File: src/rtl/bound_flasher.sv
// ---------------------------------------------------------------------------
// bound_flasher
//
// 16-LED sweep controller. A sampled `flick` starts a fixed up/down sweep over
// bound points 0, 5, 10 and 15. While a sweep is rising, `flick` at a bound
// point kicks the sweep back down to the previous lower bound.
//
// Ports
//   clk   : in  1  - single clock, all state changes on the rising edge
//   rst   : in  1  - synchronous reset, active low
//   flick : in  1  - start / kickback request, sampled as a level
//   LEDs  : out 16 - LED drive, thermometer code of the lit count
//
// Internal state is the FSM state plus the lit count n (0..16). LEDs[i] is on
// when i < n, decoded straight from the register, so flick never reaches the
// outputs combinationally. The state register `state_q` is the debug view of
// the FSM.
// ---------------------------------------------------------------------------
module bound_flasher (
  input  logic        clk,
  input  logic        rst,
  input  logic        flick,
  output logic [15:0] LEDs
);

  typedef enum logic [2:0] {
    INIT        = 3'd0,
    ON_0_TO_10  = 3'd1,
    KICK_TO_0   = 3'd2,
    OFF_10_TO_5 = 3'd3,
    ON_5_TO_15  = 3'd4,
    KICK_TO_5   = 3'd5,
    OFF_15_TO_0 = 3'd6
  } state_t;

  state_t     state_q;
  state_t     state_d;
  logic [4:0] n_q;
  logic [4:0] n_d;

  // Kickback points: LED5 just lit (n = 6) or LED10 just lit (n = 11).
  logic at_kick_point;
  assign at_kick_point = (n_q == 5'd6) || (n_q == 5'd11);

  always_ff @(posedge clk) begin
    if (!rst) begin
      state_q <= INIT;
      n_q     <= 5'd0;
    end else begin
      state_q <= state_d;
      n_q     <= n_d;
    end
  end

  always_comb begin
    state_d = state_q;
    n_d     = n_q;
    unique case (state_q)
      INIT: begin
        n_d = 5'd0;
        if (flick) begin
          state_d = ON_0_TO_10;
          n_d     = 5'd1;
        end
      end

      // Rising to ceiling 11. Kickback is checked before the ceiling so a
      // flick at n = 11 wins over the normal turn-around.
      ON_0_TO_10: begin
        if (flick && at_kick_point) begin
          state_d = KICK_TO_0;
          n_d     = n_q - 5'd1;
        end else if (n_q >= 5'd11) begin
          state_d = OFF_10_TO_5;
          n_d     = 5'd10;
        end else begin
          n_d = n_q + 5'd1;
        end
      end

      // Falling to floor 0; the floor value is held for one edge, then the
      // sweep restarts from the bottom.
      KICK_TO_0: begin
        if (n_q > 5'd0) begin
          n_d = n_q - 5'd1;
        end else begin
          state_d = ON_0_TO_10;
          n_d     = 5'd1;
        end
      end

      // Both fall to floor 5 and resume rising toward 16.
      OFF_10_TO_5, KICK_TO_5: begin
        if (n_q > 5'd5) begin
          n_d = n_q - 5'd1;
        end else begin
          state_d = ON_5_TO_15;
          n_d     = 5'd6;
        end
      end

      ON_5_TO_15: begin
        if (flick && at_kick_point) begin
          state_d = KICK_TO_5;
          n_d     = n_q - 5'd1;
        end else if (n_q >= 5'd16) begin
          state_d = OFF_15_TO_0;
          n_d     = 5'd15;
        end else begin
          n_d = n_q + 5'd1;
        end
      end

      OFF_15_TO_0: begin
        if (n_q > 5'd0) begin
          n_d = n_q - 5'd1;
        end else begin
          state_d = INIT;
          n_d     = 5'd0;
        end
      end

      // Unused encoding: fall back to idle with all LEDs off.
      default: begin
        state_d = INIT;
        n_d     = 5'd0;
      end
    endcase
  end

  // Thermometer decode of the lit count.
  always_comb begin
    LEDs = '0;
    for (int i = 0; i < 16; i++) begin
      LEDs[i] = (5'(i) < n_q);
    end
  end

endmodule

File: config.mk
export PLATFORM = ihp-sg13g2
export DESIGN_NAME = bound_flasher
export DESIGN_NICKNAME = d
export VERILOG_FILES = /design/src/rtl/bound_flasher.sv
export SDC_FILE = /design/constraint.sdc
export NUM_CORES = 1
export LEC_CHECK = 0
export ABC_CLOCK_PERIOD_IN_PS = 1500
export BUFFER_PORTS_ARGS = -buffer_cell sg13g2_buf_2
export CELL_PAD_IN_SITES_DETAIL_PLACEMENT = 0
export CELL_PAD_IN_SITES_GLOBAL_PLACEMENT = 1
export CORE_MARGIN = 24
export CORE_UTILIZATION = 42
export CTS_CLUSTER_DIAMETER = 150
export CTS_CLUSTER_SIZE = 6
export DETAILED_ROUTE_END_ITERATION = 16
export MAX_ROUTING_LAYER = Metal4
export PLACE_DENSITY = 0.83
export SETUP_SLACK_MARGIN = 0.1
export SYNTH_ARGS = -nofsm -noshare
export SYNTH_HDL_FRONTEND = slang
export SYNTH_SLANG_ARGS = --single-unit
File: constraint.sdc
create_clock -name clk -period 1.5 [get_ports clk]
set_clock_uncertainty 0.2 [all_clocks]
set_input_delay 0.15 -clock clk [delete_from_list [all_inputs] [get_ports clk]]
set_output_delay 0.15 -clock clk [all_outputs]
set_load 0.01 [all_outputs]
======== Word-level counts from Yosys, hierarchy flattened ========
Index checks and enable logic that the tools add are counted.
cells by class
  add/sub/neg operators ................... 2
  multipliers ............................. 0
  divide/modulo/power cells ............... 0
  order comparisons ....................... 20
  equal/unequal tests ..................... 14
  shift-type cells ........................ 0
  mux-type cells .......................... 18
  bitwise operators ....................... 0
  reductions and logical operators ........ 5
operators by type and width
  cell                                                                              count
  4-bit by 5-bit less-than comparator with 1-bit output (first input constant)      8
  5-bit 2-to-1 mux                                                                  7
  5-bit case mux with 6 select lines                                                1
  3-bit 2-to-1 mux                                                                  8
  3-bit by 5-bit less-than comparator with 1-bit output (first input constant)      4
  3-bit case mux with 6 select lines                                                1
  1-bit by 5-bit less-than comparator with 1-bit output (first input constant)      2
  2-bit by 5-bit less-than comparator with 1-bit output (first input constant)      2
  3-bit == test (second input constant)                                             3
  2-bit inequality test (second input constant)                                     4
  3-bit by 2-bit == test with 1-bit output (second input constant)                  2
  3-bit inequality test (second input constant)                                     2
  6-bit AND reduction                                                               1
  5-bit by 1-bit adder with 5-bit output (second input constant)                    1
  5-bit by 3-bit == test with 1-bit output (second input constant)                  1
  5-bit by 4-bit == test with 1-bit output (second input constant)                  1
  5-bit by 4-bit >= comparator with 1-bit output (second input constant)            1
  5-bit >= comparator (second input constant)                                       1
  5-bit by 1-bit greater-than comparator with 1-bit output (second input constant)  1
  5-bit by 3-bit greater-than comparator with 1-bit output (second input constant)  1
  5-bit by 1-bit subtractor with 5-bit output (second input constant)               1
  3-bit by 1-bit == test with 1-bit output (second input constant)                  1
  3-bit zero test                                                                   1
  2-bit OR reduction                                                                1
  3 further kinds                                                                   3
word-level totals
  register bits ........................... 8
  latch bits .............................. 0
  bits in writable memories ............... 0
  memory bits (read-only) ................. 0
  output and inout bits ................... 16
  word-level logic and storage cells ...... 61
  memories kept ........................... 0

======== Longest topological paths before layout ========
Gate-level depths: netlist of the first run.
  word-level depth ........................ 5
  depth in mapped cells ................... 8

======== Least setup slack after synthesis of the first run ========
OpenSTA, ideal clock, no wires.
  path type ............................... reg-to-reg
  from .................................... reg n_q[1]
  to ...................................... reg state_q[0]
  library setup time ...................... 0.133 ns
  data arrival time ....................... 0.927 ns
  slack ................................... 0.241 ns
  stages on the path, launching flop included .. 7
  path buffers ............................ 1
  period minus slack after synthesis ...... 1.259 ns
  path through ............................ dfrbpq_1 > buf_16 > or4_1 > o21ai_1 > o21ai_1 > o21ai_1 > nand4_1
between the ends
  cells in the longest elaborated chain, start to end .. 5
  elaborated cells between the ends (all ways) .. 17
ends and longest elaborated chain
  item                                                         line  source
  start: declaration                                           38    logic [4:0] n_q;
  start signal: assignment                                     51    n_q <= n_d;
  branches (longest 5 deep; another with 5-bit >= comparator)  n/a
  end signal: assignment                                       50    state_q <= state_d;
  end: declaration                                             36    state_t state_q;
Parallel ways; which one is timed is not known.
A chain may end at the register's enable or synchronous reset.

======== Worst setup path after layout of the first run ========
  from .................................... reg n_q[1]
  to ...................................... reg n_q[2]
between the ends
  cells in the longest elaborated chain, start to end .. 5
  elaborated cells between the ends (all ways) .. 18
ends and longest elaborated chain
  item                                                                            line  source
  branches (longest 4 deep; another with 5-bit by 1-bit adder with 5-bit output)  n/a
  5-bit case mux with 6 select lines (*)                                          58    unique case (state_q)
Every way passes the cells marked *.

==> reports/results.tsv, run 1 <==
metric	value	unit
area leader, netlist	dfrbpq_1	
Final min period	1360	ps
combinational share of power	38.2	%
worst hold slack	33.2	ps
later-pin clock latency in the skew report	150	ps
final hold vios	0	
pin count of the biggest net entering global routing	9	
Setup TNS	0	ps
Vias	1231	
die footprint	12900	um^2
RSZ-0062 raised after global routing	true	
Least-Margin Pin Slew	264	ps
DRC viols	0	
htree depth	1	
Net Sw Frac	32.1	%
final period utilization	90.9	%
Worst VDD drop	2.64	mV
Syn Area/Cell	11.2	um^2
Total Nets Final	199	
clock share of power	12.6	%
Reg2Reg Capture Point	n_q[2]	
initial antenna violation count	0	
CP endpoint kind	flop	
CP arrival	1200	ps
sequential fraction of the synthesis area	21.8	%
highest net fanout along the worst path	4	
GRT Total Usage	6.52	%
#FFs+latches synth	8	
placed cells	189	
Hold/Removal Path Class	input pin to flop	
Area Growth Syn to Fin	14.4	%
P_leak	127	nW
detailed-placement wirelength estimate	3.53	mm
Clock Sinks	8	
crit start category	flop	
Die Wd	113	um
Final Instance Count excl. Fillers	194	
sw power	0.220	mW
Int Power	0.466	mW
Final Util	52.2	%
max-fanout violation count	0	
max-slew violation count	0	
num rows	16	
Critical Path RT	1330	ps
n_diodes	0	
slew margin rel.	89.5	%
chip height	113	um
first-pass GRT wire length	6.86	mm
r2r worst-path depth	7	
clk root buf	buf_2	
ys flop type	dfrbpq_1	
top cell type's share of synthesized area	21.8	%
Pre-antenna DRT Iters	4	
drt first-iter violations	133	
Synth area leaders	dfrbpq_1 (22%), o21ai_1 (12%), nand2_1 (8.1%)	
I/O Buffers	18	
Flop pwr share	49.2	%
Syn Inst Count	160	
Num CTS Buffers	3	
Reg-to-Reg Start	n_q[1]	
Well Taps	0	
# hold bufs at CTS	0	
post-DR wirelength/cell	22.7	um
Highest Clock Rate	734	MHz
vias per inst	6.35	
Netlist cell types	29	
final setup vio count	0	
status	completed	
Hold Path Stages	3	
clk slew on worst S/H paths	60	ps
post-detailed-route count of antenna-violating nets	0	
internal reg-to-reg setup slack	140	ps
share of layout cells above drive strength 1	16.5	%
Ports	19	
Max clock buf depth	2	
Detailed Route WL	4.40	mm
post-synthesis instance area	1800	um^2
Final Power	0.686	mW
vias in the first global route	1172	
Syn. warnings	1	
hold path startpoint	rst	
core footprint	3950	um^2
Hold Path Sink	n_q[2]	
GRT overflow	0	
RD Place Congestion	0.563	
max-capacitance violation count	0	
TritonCTS clock tree	built	
Initial Utilization	45.6	%
pwr/cell area	333	nW/um^2
Worst Path Class, Setup	flop to flop	
[critical path, cell delays in order, from the launching register on]
cell and delay [ps]:
dfrbpq_1 220, or4_1 260, o21ai_1 140, buf_1 110, buf_1 80, a22oi_1 70, a21oi_1 100, o21ai_1 70
[sequential cells by signal, summed over array words and instances (netlist names)]
name     cells
state_q      3
n_q          5
[worst max path at each step]
stage          slack (ps)    endpoint       start
2_1_floorplan         240  state_q[0]      n_q[1]
3_3_place_gp          150      n_q[2]      n_q[1]
3_5_place_dp          170      n_q[2]  state_q[1]
4_1_cts               100    LEDs[14]      n_q[2]
5_1_grt                70    LEDs[14]      n_q[2]
6_report              140      n_q[2]      n_q[1]
[final cells by class]
| type | count | area (um^2) |
|---|---|---|
| Clock buffer | 3 | 27.2 |
| Fill cell | 245 | 1890 |
| Inverter | 11 | 61.7 |
| Multi-Input combinational cell | 126 | 1190 |
| Sequential cell | 8 | 394 |
| Tie cell | 8 | 58.1 |
| Timing Repair Buffer | 38 | 332 |
[synthesized netlist by cell type, drive strengths merged, types with 3 or more instances]
master,number
a21o,9
a21oi,12
a22oi,5
and2,4
buf,14
dfrbpq,8
inv,11
nand2,20
nand2b,8
nand3,6
nand4,5
nor2,16
nor2b,3
nor3,3
o21ai,23
or4,3
[cells by family (layout without fill, tap and decap cells)]
| kind of cell | Yosys count | count (layout) | synth area share, % |
|---|---|---|---|
| simple gates | 74 | 74 | 36.1 |
| flops | 8 | 8 | 21.8 |
| xor+xnor | 1 | 1 | 0.807 |
| other cells | 1 | 8 | 0.403 |
| buf+inv | 25 | 52 | 12.1 |
| compound gates | 50 | 50 | 27.8 |
| mux | 1 | 1 | 1.01 |
[cells in the final DEF (no fill, tap or decap), drive strengths merged]
master and n:
and4 1, a22oi 5, a21o 9, dfrbpq 8, nand2b 8, xor2 1
o21ai 23, inv 11, nand4 5, mux2 1, nor3 3, or4 3
a221oi 1, or2 2, a21oi 12, nand2 20, nand3b 1, buf 41
nand3 6, or3 2, nor2 16, and2 4, tiehi 8, nor2b 3
[power groups by stage]
stage,logic (mW),registers (mW),clock network [mW]
CTS,0.255,0.336,0.0893
finish,0.262,0.338,0.0865
global placement,0.255,0.341,0
detailed placement,0.253,0.341,0
global route,0.290,0.341,0.0974
floorplan,0.203,0.334,0
[per-stage QoR]
stage	area, um^2	setup slack, ps
CTS	2020	95.9
global placement	1990	150
detailed placement	1990	171
global route	2060	69.7
finish	2060	137
floorplan	1850	241
[per-layer routing]
metal / vias up / track usage [%] / wire length [um] / part of all wire [%]
Metal2: 566 / 11.8 / 2220 / 50
Metal5: - / - / 0 / 0
Metal3: 52 / 7.40 / 1940 / 44
Metal1: 613 / - / - / -
Metal4: 0 / 0.0746 / 241 / 5.5
[repair_timing]
item                       CTS  global route
pin swaps                    0             2
setup endpoints to repair    3            15
resized for setup            2             7
setup buffers                0             2
No activity file was read; power rests on OpenSTA's default activity.
==> inputs of run 2 (changes only) <==
--- a/config.mk
+++ b/config.mk
@@ -15,7 +15,7 @@
 export CTS_CLUSTER_SIZE = 6
 export DETAILED_ROUTE_END_ITERATION = 16
 export MAX_ROUTING_LAYER = Metal4
-export PLACE_DENSITY = 0.83
+export PLACE_DENSITY = 0.8
 export SETUP_SLACK_MARGIN = 0.1
 export SYNTH_ARGS = -nofsm -noshare
 export SYNTH_HDL_FRONTEND = slang
==> run 2 against run 1 <==
Net effect: hold slack better by 10 ps; highest routed layer unchanged; wire length down 0.59%; first-iteration DRC count grew 47%; utilization is the same; largest cell class unchanged; maximum frequency increased by 2.1%; setup slack better by 28 ps.
==> reports/results.tsv, run 2 (same netlist as run 1, synthesis figures left out) <==
metric	value	unit
share of layout cells above drive strength 1	18.7	%
final period utilization	89.0	%
Flop pwr share	48.0	%
crit start category	flop	
clk slew on worst S/H paths	60	ps
Top reg by flops	n_q	
Int Power	0.475	mW
combinational share of power	39.6	%
most common cell after layout, fill and taps aside	buf_2	
highest net fanout along the worst path	8	
Detailed Route WL	4.38	mm
Clock Sinks	8	
I/O Buffers	18	
post-DR wirelength/cell	22.7	um
P_leak	121	nW
r2r worst-path depth	5	
Total Nets Final	198	
chip height	113	um
final hold vios	0	
vias per inst	6.25	
status	completed	
Area Growth Syn to Fin	14.4	%
# hold bufs at CTS	0	
Highest Clock Rate	749	MHz
Initial Utilization	45.6	%
Worst VDD drop	2.17	mV
num rows	16	
detailed-placement wirelength estimate	3.48	mm
GRT overflow	0	
Pre-antenna DRT Iters	4	
max-fanout violation count	0	
pwr/cell area	344	nW/um^2
Critical Path Stages	5	
max-slew violation count	0	
core footprint	3950	um^2
cell chain of the critical path	or4_1 -> o21ai_1 -> o21ai_1 -> o21ai_1 -> nand4_1	
worst setup margin	165	ps
sw power	0.233	mW
crit path buf inv count	0	
RD Place Congestion	0.559	
Crit path max-delay family	compound AO/OA/AOI/OAI gates	
vias in the first global route	1207	
htree depth	1	
CP endpoint kind	flop	
CP max stage delay	230	ps
CP arrival	1160	ps
Hold/Removal Path Class	input pin to flop	
Worst Path Class, Setup	flop to flop	
RSZ-0062 raised after global routing	true	
Ports	19	
most frequent cells in the layout	buf_2 (27), o21ai_1 (23), nand2_1 (20)	
final setup vio count	0	
Largest register FFs	5	
DRC viols	0	
slew margin rel.	89.7	%
Max clock buf depth	2	
n_diodes	0	
Vias	1207	
post-detailed-route count of antenna-violating nets	0	
Critical Path RT	1330	ps
worst hold slack	43.4	ps
Die Wd	113	um
clk root buf	buf_2	
die footprint	12900	um^2
CP dominant cell by count	o21ai_1	
max-capacitance violation count	0	
clock share of power	12.4	%
drt first-iter violations	196	
pin count of the biggest net entering global routing	9	
initial antenna violation count	0	
dpl ws	174	ps
TritonCTS clock tree	built	
first-pass GRT wire length	7.16	mm
Hold Path Stages	3	
Setup TNS	0	ps
Net Sw Frac	32.9	%
GRT Total Usage	6.76	%
Largest regs	n_q x5, state_q x3	
Well Taps	0	
Slowest-stage cell, CP	dfrbpq_2	
later-pin clock latency in the skew report	160	ps
Final min period	1340	ps
Least-Margin Pin Slew	257	ps
Num CTS Buffers	3	
## run 2: cell count changes in the layout (fill, tap and decap cells not counted), sizes merged
| cell | change |
|---|---|
| buf | -1 |
## run 2: worst paths after layout
path / from / end / slack [ps]
worst max-delay path: n_q[3] / state_q[0] / 160
worst min-delay path: rst / n_q[2] / 40
worst max register to register: n_q[3] / state_q[0] / 160
worst min register to register: state_q[2] / state_q[2] / 180
## run 2: power groups by stage
stage          clock network, mW  logic [mW]  registers (mW)
3_5_place_dp                   0       0.262           0.340
2_1_floorplan                  0       0.203           0.334
5_1_grt                    0.104       0.309           0.343
4_1_cts                   0.0915       0.268           0.337
3_3_place_gp                   0       0.261           0.342
6_report                  0.0878       0.281           0.340
## run 2: area by class of cell
cell class              instances  area [um^2]
flip-flops and latches          8          399
multi-input cells             126         1190
inverters                      11         61.7
clock buffers                   3         27.2
fillers                       272         1890
tie cells                       8         58.1
repair buffers                 37          327
## run 2: repair_timing
action / CTS / global route
setup endpoints to repair: 2 / 11
endpoints found under the hold margin: 0 / 0
gates resized for setup: 2 / 7
pin swaps: 2 / 2
setup buffers: 1 / 1
## run 2: routing by layer
layer	part of all wire (%)	wire length [um]	up-vias	track usage [%]
Metal5	0	0	-	-
Metal4	4.3	187	0	0
Metal3	45	1970	39	7.69
Metal2	51	2220	555	12.3
Metal1	-	-	613	-
## run 2: tightest hold or removal path, delay by kind of cell
family                 cells  cell delay (ps)
buffers and inverters      1               90
and+or+nand+nor            1               80
AOI/OAI and AO/OA          1               50
## run 2: metrics by stage
| step | instances | utilization [%] | total power, mW | instance area, um^2 |
|---|---|---|---|---|
| finish | 193 | 52.2 | 0.708 | 2060 |
| global route | 193 | 52.2 | 0.756 | 2060 |
| CTS | 192 | 51.4 | 0.697 | 2030 |
| detailed placement | 188 | 50.5 | 0.602 | 1990 |
| global placement | 188 | 50.5 | 0.602 | 1990 |
| floorplan | 167 | - | 0.537 | 1850 |
==> inputs of run 3 (changes only) <==
--- a/config.mk
+++ b/config.mk
@@ -5,17 +5,19 @@
 export SDC_FILE = /design/constraint.sdc
 export NUM_CORES = 1
 export LEC_CHECK = 0
+export ABC_AREA = 1
 export ABC_CLOCK_PERIOD_IN_PS = 1500
 export BUFFER_PORTS_ARGS = -buffer_cell sg13g2_buf_2
+export CAP_MARGIN = 10
 export CELL_PAD_IN_SITES_DETAIL_PLACEMENT = 0
 export CELL_PAD_IN_SITES_GLOBAL_PLACEMENT = 1
-export CORE_MARGIN = 24
-export CORE_UTILIZATION = 42
+export CORE_AREA = 24 24 87 90
 export CTS_CLUSTER_DIAMETER = 150
 export CTS_CLUSTER_SIZE = 6
 export DETAILED_ROUTE_END_ITERATION = 16
+export DIE_AREA = 0 0 111 114
 export MAX_ROUTING_LAYER = Metal4
-export PLACE_DENSITY = 0.8
+export PLACE_DENSITY = 0.75
 export SETUP_SLACK_MARGIN = 0.1
 export SYNTH_ARGS = -nofsm -noshare
 export SYNTH_HDL_FRONTEND = slang
==> run 3 against run 2 <==
Net effect: first-iteration DRC count fell by 65%; non-clock buffer count down 9; global-route usage is 1.4 points lower; sequential power grew 42%; combinational power rose to 3.2 times the previous value; wire length down 22%; critical path depth is 5 higher; flip-flop and latch count stayed put; final cell count fell by 11%; sequential share of layout area rose by 3.5 points; synthesized cell count is 16% lower; setup slack got worse by 7.8 ps; largest power group is now combinational cells; highest routed layer unchanged.
==> reports/results.tsv, run 3 <==
metric	value	unit
Clock Sinks	8	
area leader, netlist	dfrbpq_1	
post-DR wirelength/cell	19.8	um
CP dominant cell by count	nand2_1	
Final Util	46.3	%
RSZ-0062 raised after global routing	false	
final period utilization	89.6	%
Max clock buf depth	2	
final setup vio count	0	
Worst Path Class, Setup	flop to flop	
Pre-antenna DRT Iters	4	
DRC viols	0	
Finished Cell Area	1760	um^2
Syn Area/Cell	10.7	um^2
Top reg by flops	n_q	
first-pass GRT wire length	5.39	mm
GRT Total Usage	5.33	%
max-slew violation count	0	
TritonCTS clock tree	built	
n_diodes	0	
GRT overflow	0	
detailed-placement wirelength estimate	2.83	mm
Ports	19	
pin count of the biggest net entering global routing	9	
post-detailed-route count of antenna-violating nets	0	
Setup TNS	0	ps
highest net fanout along the worst path	5	
Detailed Route WL	3.39	mm
CP endpoint kind	flop	
most frequent cells in the layout	nand2_1 (29), buf_2 (21), nor2_1 (18)	
core footprint	3800	um^2
CP arrival	1180	ps
clk slew on worst S/H paths	60	ps
Final Power	1.48	mW
Die Wd	111	um
vias in the first global route	968	
Well Taps	0	
Initial Utilization	38.1	%
vias per inst	5.56	
Hold/Removal Path Class	input pin to flop	
Area Growth Syn to Fin	21.6	%
pwr/cell area	840	nW/um^2
Final min period	1340	ps
CP max stage delay	220	ps
post-synthesis instance area	1450	um^2
#FFs+latches synth	8	
cell with the most instances after synthesis	nand2_1	
cell chain of the critical path	inv_2 -> nor2_1 -> nand3_1 -> nand2_1 -> a21oi_2 -> nor2_2 -> nand2_2 -> nand2_1 -> nand2_1 -> nor2b_1	
Netlist cell types	20	
Largest register FFs	5	
Metal3 wire len	1.60	mm
sequential fraction of the synthesis area	27.1	%
Total Nets Final	176	
P_leak	133	nW
most common cell after layout, fill and taps aside	nand2_1	
max-capacitance violation count	0	
Vias	950	
DR top layer	Metal4	
wl on Metal2	1.74	mm
Worst VDD drop	9.06	mV
Critical Path RT	1340	ps
status	completed	
dpl cell area	1690	um^2
RD Place Congestion	0.609	
drt first-iter violations	69	
slew margin rel.	88.4	%
Highest Clock Rate	744	MHz
Syn. warnings	1	
die footprint	12700	um^2
Syn Inst Count	135	
share of layout cells above drive strength 1	23.4	%
Synth area leaders	dfrbpq_1 (27%), nand2_1 (15%), nor2_1 (9.0%)	
crit start category	flop	
clk root buf	buf_2	
Metal4 wire length	59	um
htree depth	1	
I/O Buffers	18	
ys flop type	dfrbpq_1	
num rows	16	
chip height	114	um
final hold vios	0	
Least-Margin Pin Slew	291	ps
most frequent cells after synthesis	nand2_1 (29), nor2_1 (18), inv_1 (15)	
Largest regs	n_q x5, state_q x3	
top cell type's share of synthesized area	27.1	%
later-pin clock latency in the skew report	160	ps
initial antenna violation count	0	
max-fanout violation count	0	
Slowest-stage cell, CP	dfrbpq_2	
Num CTS Buffers	3	
[run 3: through the flow]
stage,cells,setup slack [ps],hold WS [ps]
floorplan,142,198,35.8
global placement,165,145,124
detailed placement,165,160,127
CTS,169,151,64.7
global route,171,65.2,77.9
finish,171,157,71.9
[run 3: cell families (layout without fill, tap and decap cells)]
family                    count (synthesis)  in the layout  synth area share, %
AOI/OAI and AO/OA                        25             25                 16.5
xor gates and xnor gates                  3              3                 3.01
buffers and inverters                    20             49                 8.90
DFF                                       8              8                 27.1
other                                     1              8                0.501
and+or+nand+nor                          78             78                 44.0
[run 3: path summary, 6_finish.rpt]
check / from / end / slack [ps] / cells past startpoint
worst max register to register: n_q[2] / state_q[2] / 160 / 10
worst min-delay path: flick / n_q[0] / 70 / 3
worst max-delay path: n_q[2] / state_q[2] / 160 / 10
worst min register to register: state_q[1] / state_q[1] / 200 / 4
[run 3: power breakdown]
part / total [mW] / switching [mW] / internal [mW]
combinational: 0.906 / 0.541 / 0.365
sequential: 0.483 / 0.0726 / 0.410
clock: 0.0898 / 0.0500 / 0.0397
total: 1.48 / 0.663 / 0.815
[run 3: routing by layer]
| metal | vias to the layer above | track usage, % |
|---|---|---|
| Metal2 | 435 | 8.72 |
| Metal5 | - | - |
| Metal4 | 0 | 0 |
| Metal1 | 503 | - |
| Metal3 | 12 | 6.76 |
[run 3: final cells by class]
class | count | area [um^2]
clock buffers | 3 | 27.2
fillers | 264 | 2040
inverters | 18 | 107
multi-input cells | 106 | 920
flip-flops and latches | 8 | 403
tie cells | 8 | 58.1
repair buffers | 28 | 245
[run 3: repair_timing]
action                                  in CTS  in global routing
setup buffers                                0                  2
endpoints found under the setup margin       0                  5
hold endpoints to repair                     3                  0
gates resized for setup                      0                  6
hold buffers                                 1                  0
[run 3: worst max-delay path: cells and delay by family, from the launching register on]
family / cells / cell delay (ps)
buffers and inverters: 1 / 50
DFF: 1 / 220
AOI/OAI and AO/OA: 1 / 90
and+or+nand+nor: 8 / 660
